===== src/rtl/conv_stream_tx.sv =====
// Source-side streamer for the conv engine: host-loaded kernel and image tile,
// streamed kernel-first on valid/ready. Optional zero border: CONV_TX_PAD_EN.
module conv_stream_tx #(
  parameter int bitwidth      = 16,
  parameter int img_width     = 4,
  parameter int img_height    = 4,
  parameter int weight_width  = 2,
  parameter int weight_height = 2,
  parameter int padding       = 1,
  parameter int addr_w        = 8
) (
  input  logic                clk_en,
  input  logic                rst_n,
  input  logic                wr_en,
  input  logic                wr_sel,
  input  logic [addr_w-1:0]   wr_addr,
  input  logic [bitwidth-1:0] wr_data,
  input  logic [bitwidth-1:0] bias_in,
  input  logic                start,
  input  logic                out_ready,
  output logic                out_valid,
  output logic [bitwidth-1:0] out_data,
  output logic                out_is_weight,
  output logic                out_last,
  output logic [bitwidth-1:0] b0,
  output logic                busy,
  output logic                done,
  output logic [1:0]          state_dbg
);

  // Handshake: a beat transfers on every rising edge where out_valid && out_ready;
  // once raised, out_valid and the presented word hold until that transfer.

`ifdef CONV_TX_PAD_EN
  localparam bit PAD_EN = 1'b1;
`else
  localparam bit PAD_EN = 1'b0;
`endif
  localparam int PAD = PAD_EN ? padding : 0;
  localparam int NW  = weight_width * weight_height;
  localparam int NI  = img_width * img_height;
  localparam int PW  = img_width + 2 * PAD;
  localparam int PH  = img_height + 2 * PAD;
  localparam int KW  = (NW > 1) ? $clog2(NW) : 1;
  localparam int IAW = (NI > 1) ? $clog2(NI) : 1;
  localparam int CW  = (PW > 1) ? $clog2(PW) : 1;
  localparam int RW  = (PH > 1) ? $clog2(PH) : 1;

  typedef enum logic [1:0] {IDLE, SEND_W, SEND_IMG, FIN} state_t;

  state_t              state, state_nxt;
  logic [bitwidth-1:0] ibuf [NI];
  logic [bitwidth-1:0] wbuf [NW];
  logic [KW-1:0]       k;
  logic [RW-1:0]       row, nxt_row;
  logic [CW-1:0]       col, nxt_col;
  logic [IAW-1:0]      pix_idx;
  logic [bitwidth-1:0] pix_word, w0_fwd;
  logic                pix_inside, fire, last_w, last_img;

  assign fire     = out_valid && out_ready;
  assign last_w   = (k == KW'(NW - 1));
  assign last_img = (row == RW'(PH - 1)) && (col == CW'(PW - 1));
  // A weight[0] write in the start cycle must reach the first beat.
  assign w0_fwd   = (wr_en && wr_sel && (wr_addr == '0)) ? wr_data : wbuf[0];

  // Host buffers are not reset; writes only land while idle and in range.
  always_ff @(posedge clk_en) begin
    if (state == IDLE && wr_en) begin
      if (!wr_sel && (int'(wr_addr) < NI)) ibuf[wr_addr[IAW-1:0]] <= wr_data;
      if (wr_sel && (int'(wr_addr) < NW))  wbuf[wr_addr[KW-1:0]]  <= wr_data;
    end
  end

  // Next image position to present; the first pixel follows the last weight.
  always_comb begin
    nxt_row = row;
    nxt_col = col;
    if (state == SEND_W) begin
      nxt_row = '0;
      nxt_col = '0;
    end else if (col == CW'(PW - 1)) begin
      nxt_row = row + RW'(1);
      nxt_col = '0;
    end else begin
      nxt_col = col + CW'(1);
    end
    pix_inside = (int'(nxt_row) >= PAD) && (int'(nxt_row) < PAD + img_height) &&
                 (int'(nxt_col) >= PAD) && (int'(nxt_col) < PAD + img_width);
    pix_idx = '0;
    if (pix_inside)
      pix_idx = IAW'((int'(nxt_row) - PAD) * img_width + (int'(nxt_col) - PAD));
    pix_word = pix_inside ? ibuf[pix_idx] : '0;
  end

  always_ff @(posedge clk_en) begin
    if (!rst_n) state <= IDLE;
    else        state <= state_nxt;
  end

  always_comb begin
    state_nxt = state;
    case (state)
      IDLE:     if (start) state_nxt = SEND_W;
      SEND_W:   if (fire && last_w) state_nxt = SEND_IMG;
      SEND_IMG: if (fire && last_img) state_nxt = FIN;
      FIN:      state_nxt = IDLE;
      default:  state_nxt = IDLE;
    endcase
  end

  always_comb begin
    out_valid     = (state == SEND_W) || (state == SEND_IMG);
    out_is_weight = (state == SEND_W);
    out_last      = (state == SEND_IMG) && last_img;
    busy          = out_valid;
    done          = (state == FIN);
    state_dbg     = state;
  end

  always_ff @(posedge clk_en) begin
    if (!rst_n) begin
      k        <= '0;
      row      <= '0;
      col      <= '0;
      out_data <= '0;
      b0       <= '0;
    end else begin
      case (state)
        IDLE: if (start) begin
          b0       <= bias_in;
          k        <= '0;
          row      <= '0;
          col      <= '0;
          out_data <= w0_fwd;
        end
        SEND_W: if (fire) begin
          if (last_w) begin
            out_data <= pix_word;
          end else begin
            k        <= k + KW'(1);
            out_data <= wbuf[k + KW'(1)];
          end
        end
        SEND_IMG: if (fire && !last_img) begin
          row      <= nxt_row;
          col      <= nxt_col;
          out_data <= pix_word;
        end
        default: ;
      endcase
    end
  end

endmodule


===== config.mk =====
export PLATFORM = ihp-sg13g2
export DESIGN_NAME = conv_stream_tx
export DESIGN_NICKNAME = d
export VERILOG_FILES = /design/src/rtl/conv_stream_tx.sv
export SDC_FILE = /design/constraint.sdc
export NUM_CORES = 1
export LEC_CHECK = 0
export BUFFER_PORTS_ARGS = -buffer_cell sg13g2_buf_2
export CORE_MARGIN = 17
export CORE_UTILIZATION = 25
export DETAILED_ROUTE_END_ITERATION = 8
export PLACE_DENSITY_LB_ADDON = 0.12
export SYNTH_ARGS = -nofsm -noshare
export SYNTH_HDL_FRONTEND = slang
export SYNTH_SLANG_ARGS = --single-unit

===== constraint.sdc =====
create_clock -name clk_en -period 2.4 [get_ports clk_en]
set_input_delay 0 -clock clk_en [delete_from_list [all_inputs] [get_ports clk_en]]
set_output_delay 0 -clock clk_en [all_outputs]
set_load 0.1 [all_outputs]

==> results.json, run 1 <==
{
  "antenna_found_initial": 1,
  "grt_usage": 0.0605,
  "outcome": "finished clean",
  "cp-end-kind": "register",
  "vias_per_cell": 5.89,
  "start_util": 0.253,
  "final_core_util": 0.293,
  "fp.dieH_um": 400,
  "route.detailed.wl_per_inst_um": 34.5,
  "ys.warnings.count": 1,
  "area_growth_pct": 15.8,
  "seq_area_um2": 17600,
  "setup_viol": 0,
  "root_buffer": "buf_16",
  "tightest_slew_ns": 0.437,
  "ant_nets": 0,
  "hp-class": "in -> reg",
  "cp_data_arrival_time_ns": 2.10,
  "cp_max_fo": 8,
  "worstSetupPathType": "reg -> reg",
  "dieArea_um2": 160000,
  "ios": 85,
  "cts_sinks": 360,
  "startpoint_type": "register",
  "dp_slack_ns": 0.443,
  "finalPower_mw": 14.7,
  "slew_headroom": 0.826,
  "clkTransAtPathRegs_ns": 0.03,
  "final_cell_mix": "mux2_1, dfrbpq_1, tiehi",
  "power.density_nw_per_um2": 379,
  "fill_cells": 8809,
  "synth_top_flop_cell": "dfrbpq_1",
  "drcViolationCount": 0,
  "dr.first_iter.drc_count": 452,
  "ys_ff_latch": 360,
  "multiInputGateArea_um2": 13000,
  "grt-ovfl-total": 0,
  "skew_ns": 0.00769,
  "grt_max_degree": 9,
  "fmax_mhz": 513,
  "clock_path_buffers": 3,
  "antennaDiodeCount": 0,
  "vdd_drop_max_mv": 5.54,
  "first_pass_iters": 4,
  "syn_avg_cell_area_um2": 20.6,
  "nets": 2207,
  "hold_violations": 0,
  "drive_gt1_frac": 0.0883,
  "grt_pass1_vias": 13725,
  "clock_latency_ns": 0.29,
  "cts_htree_levels": 3,
  "fanout_violations": 0,
  "cts-buffers-inserted": 54,
  "grt_pass1_wl_um": 109000,
  "setup_tns_ns": 0,
  "vias": 12735,
  "p_leak_nw": 6050,
  "rsz0062_at_grt": "false",
  "detailed_place_hpwl_um": 58300,
  "period_needed_ns": 1.95,
  "maxSlewViolCount": 0,
  "fp-row-count": 96,
  "taps": 0,
  "wl_um": 74700,
  "yosysUniqueCellTypes": 37,
  "synthCells": 1626,
  "place_congestion": 0.451,
  "core_um2": 133000,
  "ys_seq_area_frac": 0.526,
  "netlist_area_um2": 33500,
  "drv_cap": 0,
  "post-route-worst-setup-slack_ns": 0.451,
  "chipWidth_um": 400,
  "cts_tree": "done",
  "final_common_cell": "mux2_1",
  "worstPathRequired_ns": 2.56,
  "fin_crit_sh": 0.812,
  "io_buffers": 84,
  "worst_hold_slack_ns": 0.0853
}
==> cell usage after synthesis, drive strengths merged (6+ instances only) <==
cell | n | area share
nor3 | 15 | 0.0054
and2 | 15 | 0.0041
nand2b | 45 | 0.013
dfrbpq | 360 | 0.53
nand4 | 10 | 0.0032
buf | 194 | 0.079
nor2 | 63 | 0.014
inv | 37 | 0.0063
nor2b | 35 | 0.0096
nand2 | 99 | 0.022
or3 | 11 | 0.0042
mux2 | 370 | 0.20
a21oi | 78 | 0.023
a22oi | 75 | 0.024
nand3 | 42 | 0.011
a21o | 6 | 0.0023
o21ai | 128 | 0.035
a221oi | 27 | 0.012
==> worst max-delay path, cell delays in order (launching register included) <==
cell and delay (ns):
dfrbpq_1 0.27, nand2b_1 0.20, buf_1 0.23, buf_1 0.21, buf_1 0.21, a22oi_1 0.11
o21ai_1 0.11, a221oi_1 0.11, a221oi_1 0.25, a21oi_2 0.12
==> final timing paths <==
check	from	end	slack (ns)	depth (start not counted)
setup / recovery	state_dbg[1]	out_data[0]	0.45	9
hold / removal	wr_addr[0]	wbuf[0][15]	0.09	3
setup reg to reg	state_dbg[1]	out_data[0]	0.45	9
hold reg to reg	ibuf[15][6]	ibuf[15][6]	0.28	2
==> registers in the layout, summed over array words and instances, names as in the netlist <==
signal,count
out_data,16
row,2
k,2
ibuf,256
state_dbg,2
col,2
wbuf,64
b0,16
==> cell type report <==
class,count,share of cell area
Inverter,37,0.00547
Timing Repair Buffer,314,0.0710
Tie cell,360,0.0673
Clock buffer,57,0.0666
Sequential cell,360,0.454
Multi-Input combinational cell,1034,0.336
==> timing repair <==
action | in CTS | in global routing
setup buffers | 0 | 0
hold buffers | 31 | 0
gates resized for setup | 0 | 0
endpoints found under the hold margin | 75 | 0
==> logic make-up (layout without fill, tap and decap cells) <==
group                     after synthesis  count (layout)  share of synthesized area
buffers and inverters                 231             408                     0.0850
DFF                                   360             360                      0.526
muxes                                 370             370                      0.200
xor gates and xnor gates                3               3                    0.00130
other                                   1             360                   0.000216
AOI/OAI and AO/OA                     314             314                     0.0958
and+or+nand+nor                       347             347                     0.0915
==> power by group <==
part	switching, mW	internal [mW]
registers	0.0697	8.31
clock network	1.88	3.45
logic	0.693	0.309
==> per-layer routing <==
layer | global-route usage | up-vias | routed length [um]
Metal5 | 0 | - | 22
Metal4 | 0.000992 | 4 | 982
Metal3 | 0.101 | 160 | 33700
Metal2 | 0.144 | 5876 | 40000
Metal1 | - | 6695 | -
==> stage by stage <==
step | cells | instance area, um2
after floorplan | 1985 | 36100
after global placement | 2074 | 35700
after detailed placement | 2074 | 35700
after CTS | 2162 | 38800
after global routing | 2162 | 38800
final | 2162 | 38800
Power figures use the tool's default switching activity.
==> inputs of run 2 (changes only) <==
==> constraint.sdc (replaced) <==
create_clock -name clk_en -period 1.6 [get_ports clk_en]
set_input_delay 0 -clock clk_en [delete_from_list [all_inputs] [get_ports clk_en]]
set_output_delay 0 -clock clk_en [all_outputs]
set_load 0.1 [all_outputs]
==> results.json, run 2 (synthesis gave the netlist of run 1 again) <==
{
  "outcome": "finished clean",
  "period_needed_ns": 1.51,
  "start_util": 0.253,
  "antenna_found_initial": 0,
  "detailed_place_hpwl_um": 60400,
  "grt_pass1_vias": 14113,
  "dr.first_iter.drc_count": 494,
  "drv_cap": 0,
  "p_int_mw": 18.2,
  "nets": 2281,
  "maxSlewViolCount": 0,
  "final_common_cell": "mux2_1",
  "cp-end-kind": "register",
  "fill_cells": 8726,
  "fmax_mhz": 664,
  "seqPwrFrac": 0.567,
  "ant_nets": 0,
  "vias_per_cell": 5.79,
  "switching_share": 0.179,
  "rr_startpoint": "state_dbg[0]",
  "cp_data_arrival_time_ns": 1.67,
  "pwr-share-comb": 0.073,
  "fin_crit_sh": 0.941,
  "cts_tree": "done",
  "cts-buffers-inserted": 54,
  "root_buffer": "buf_16",
  "cts_sinks": 360,
  "taps": 0,
  "worstSetupPathType": "reg -> reg",
  "finalPower_mw": 22.2,
  "clock_power_share": 0.360,
  "dieArea_um2": 160000,
  "drt-metal2-wl_um": 40700,
  "placed_cell_area_um2": 37200,
  "hold_violations": 0,
  "metal4_length_um": 817,
  "p_switching_mw": 3.97,
  "antennaDiodeCount": 0,
  "tightest_slew_ns": 0.332,
  "grt_usage": 0.0621,
  "ios": 85,
  "chipWidth_um": 400,
  "skew_ns": 0.00623,
  "hold_start": "out_ready",
  "final_area_um2": 40500,
  "vdd_drop_max_mv": 10.4,
  "slew_headroom": 0.868,
  "fp-row-count": 96,
  "clock_latency_ns": 0.29,
  "seq_area_um2": 17600,
  "worst_hold_slack_ns": 0.0573,
  "drcViolationCount": 0,
  "route.detailed.wl_per_inst_um": 34.2,
  "metal3WireLength_um": 34900,
  "fp.dieH_um": 400,
  "grt-ovfl-total": 0,
  "crit_start": "state_dbg[0]",
  "hp-class": "in -> reg",
  "p_leak_nw": 5990,
  "vias": 12945,
  "power.density_nw_per_um2": 548,
  "grt_max_degree": 9,
  "cp_max_fo": 8,
  "multiInputGateArea_um2": 13100,
  "io_buffers": 84,
  "place_congestion": 0.454,
  "worstPathRequired_ns": 1.76,
  "final_cell_mix": "mux2_1, tiehi, dfrbpq_1",
  "drive_gt1_frac": 0.133,
  "core_um2": 133000,
  "startpoint_type": "register",
  "rsz0062_at_grt": "true",
  "clkTransAtPathRegs_ns": 0.03,
  "area_growth_pct": 20.8,
  "fanout_violations": 0,
  "wl_um": 76400,
  "grt_pass1_wl_um": 112000,
  "setup_viol": 0,
  "cts_htree_levels": 3,
  "clock_path_buffers": 3,
  "largest_register_ffs": 256,
  "first_pass_iters": 4
}
==> run 2: cell count changes in the layout (fill, tap and decap cells not counted), sizes merged <==
cell         previous run  this run
buf                   340       413
dlygate4sd3            31        32
==> run 2: worst paths after layout <==
kind	end	slack, ns	cells past startpoint
min reg2reg	ibuf[12][4]	0.28	2
max reg2reg	ibuf[7][14]	0.09	7
max	ibuf[7][14]	0.09	7
min	k[0]	0.06	3
==> run 2: through the flow <==
step	instances	utilization	TNS, ns	setup WS, ns
after floorplan	1985	-	0	0.103
after global routing	2236	0.305	-0.0715	-0.0253
after detailed placement	2136	0.280	-0.609	-0.125
after global placement	2136	0.280	-0.862	-0.134
final	2236	0.305	0	0.0941
after CTS	2226	0.304	0	0.00826
==> run 2: final cells by class <==
class                      instances  area share
timing repair buffer             388       0.108
multi-input combinational       1034       0.322
inverter                          37     0.00529
clock buffer                      57      0.0638
tie                              360      0.0645
sequential                       360       0.436
==> run 2: power by group through the flow <==
| stage | clock (mW) | combinational, mW | sequential (mW) |
|---|---|---|---|
| final | 8.00 | 1.61 | 12.6 |
| after global routing | 8.50 | 1.77 | 12.6 |
| after CTS | 8.16 | 1.62 | 12.6 |
| after detailed placement | 0 | 1.56 | 12.7 |
| after global placement | 0 | 1.57 | 12.7 |
| after floorplan | 0 | 0.842 | 12.9 |
==> run 2: what timing repair did <==
action / CTS / global route
pin swaps: 3 / 14
hold buffers: 32 / 0
setup buffers: 1 / 10
gates cloned: 0 / 0
hold endpoints to repair: 74 / 0
endpoints found under the setup margin: 11 / 58
resized for setup: 10 / 22
==> run 2: worst max-delay path: stages, from the launching register on <==
cell and delay (ns):
dfrbpq_2 0.20, nor4_2 0.13, and4_2 0.24, nand3b_1 0.18, buf_2 0.17, nor2_2 0.15
buf_8 0.14, mux2_1 0.16
==> run 2: routing by layer <==
metal / vias up / track usage / share of wire
Metal2: 5972 / 0.147 / 0.53
Metal1: 6837 / - / -
Metal3: 136 / 0.105 / 0.46
Metal4: 0 / 0 / 0.011
Metal5: - / 0 / 0
==> inputs of run 3 (changes only) <==
--- a/config.mk
+++ b/config.mk
@@ -8,8 +8,10 @@
 export BUFFER_PORTS_ARGS = -buffer_cell sg13g2_buf_2
 export CORE_MARGIN = 17
 export CORE_UTILIZATION = 25
+export CTS_CLUSTER_SIZE = 4
 export DETAILED_ROUTE_END_ITERATION = 8
 export PLACE_DENSITY_LB_ADDON = 0.12
+export REMOVE_ABC_BUFFERS = 1
 export SYNTH_ARGS = -nofsm -noshare
 export SYNTH_HDL_FRONTEND = slang
 export SYNTH_SLANG_ARGS = --single-unit
==> results.json, run 3 (synthesis gave the netlist of run 1 again) <==
{
  "grt_pass1_vias": 14607,
  "largest_register_ffs": 256,
  "clock_latency_ns": 0.35,
  "rr_startpoint": "state_dbg[0]",
  "chipWidth_um": 400,
  "metal3WireLength_um": 39900,
  "core_um2": 133000,
  "grt_pass1_wl_um": 114000,
  "cp_max_fo": 7,
  "cts_htree_levels": 4,
  "maxSlewViolCount": 0,
  "nets": 2349,
  "hold_start": "wr_addr[3]",
  "drcViolationCount": 0,
  "power.density_nw_per_um2": 656,
  "detailed_place_hpwl_um": 59300,
  "worstPathRequired_ns": 1.84,
  "final_common_cell": "mux2_1",
  "slew_headroom": 0.838,
  "drt-metal2-wl_um": 37300,
  "finalPower_mw": 28.3,
  "fmax_mhz": 643,
  "grt_busiest_layer": "Metal2",
  "first_pass_iters": 5,
  "grt-ovfl-total": 0,
  "wl_um": 77900,
  "cts_sinks": 360,
  "p_leak_nw": 5900,
  "clock_path_buffers": 3,
  "fin_crit_sh": 0.971,
  "startpoint_type": "register",
  "fp.dieH_um": 400,
  "worstSetupPathType": "reg -> reg",
  "cp_data_arrival_time_ns": 1.79,
  "crit_start": "state_dbg[0]",
  "violations": "max-fanout violations",
  "grt_usage": 0.0639,
  "place_congestion": 0.452,
  "grt_util_metal4": 0,
  "root_buffer": "buf_16",
  "dp_slack_ns": -0.0591,
  "setup_tns_ns": 0,
  "period_needed_ns": 1.55,
  "setup_viol": 0,
  "ios": 85,
  "vdd_drop_max_mv": 8.57,
  "grtUsagemetal3": 0.120,
  "antennaDiodeCount": 0,
  "cts_tree": "done",
  "antenna_found_initial": 0,
  "grt_max_degree": 17,
  "final_core_util": 0.324,
  "fill_cells": 8551,
  "hp-class": "in -> reg",
  "clkTransAtPathRegs_ns": 0.02,
  "taps": 0,
  "vias": 13088,
  "route.detailed.wl_per_inst_um": 33.8,
  "final_cell_mix": "mux2_1, tiehi, dfrbpq_1",
  "hold_violations": 0,
  "dr.first_iter.drc_count": 488,
  "outcome": "complete, but fails checks",
  "tightest_slew_ns": 0.407,
  "area_growth_pct": 28.4,
  "drive_gt1_frac": 0.155,
  "post-route-worst-setup-slack_ns": 0.0456,
  "ant_nets": 0,
  "drv_cap": 0,
  "fanout_violations": 1,
  "skew_ns": 0.0159,
  "vias_per_cell": 5.67,
  "metal4_length_um": 729,
  "start_util": 0.253,
  "metal2_usage": 0.136,
  "cp-end-kind": "register",
  "io_buffers": 84,
  "cts-buffers-inserted": 107,
  "fp-row-count": 96,
  "final_area_um2": 43100,
  "dieArea_um2": 160000,
  "placed_cell_area_um2": 37100
}
==> run 3: final timing paths <==
kind | to | slack (ns) | cells after the start
max | wbuf[0][4] | 0.05 | 8
min | ibuf[8][5] | 0.13 | 6
max reg2reg | wbuf[0][4] | 0.05 | 8
min reg2reg | ibuf[12][6] | 0.28 | 2
==> run 3: layout make-up <==
class | count | area (um2) | share of cell area
timing repair buffer | 403 | 4400 | 0.102
tie | 360 | 2610 | 0.0607
inverter | 37 | 212 | 0.00493
multi-input combinational | 1034 | 13100 | 0.303
sequential | 360 | 17600 | 0.410
clock buffer | 113 | 5130 | 0.119
==> run 3: what timing repair did <==
action / CTS / global route
setup buffers: 0 / 11
hold buffers: 41 / 0
pin swaps: 2 / 12
endpoints found under the setup margin: 8 / 65
gates resized for setup: 7 / 20
endpoints found under the hold margin: 107 / 0
gates cloned: 0 / 0
==> run 3: critical path, cell delays in order (launching register included) <==
cell           delay [ns]
dfrbpq_1             0.21
buf_1                0.13
nor2_1               0.10
nand4_1              0.10
buf_2                0.13
nor3_2               0.10
buf_8                0.12
dlygate4sd3_1        0.40
mux2_1               0.16
==> run 3: metrics by stage <==
| step | cells | hold slack, ns |
|---|---|---|
| 2_1_floorplan | 1791 | 0.0846 |
| 3_3_place_gp | 2142 | 0.177 |
| 3_5_place_dp | 2142 | 0.184 |
| 4_1_cts | 2296 | 0.0521 |
| 5_1_grt | 2307 | 0.0297 |
| 6_report | 2307 | 0.132 |
==> run 3: where the power goes <==
| group | total, mW | internal [mW] | switching [mW] |
|---|---|---|---|
| registers | 12.6 | 12.5 | 0.0997 |
| logic | 1.63 | 0.580 | 1.05 |
| clock network | 14.0 | 10.2 | 3.84 |
==> run 3: layer usage <==
layer   up-vias  share of wire
Metal1     7001              -
Metal2     5997           0.48
Metal3       90           0.51
Metal4        0         0.0094
Metal5        -              0
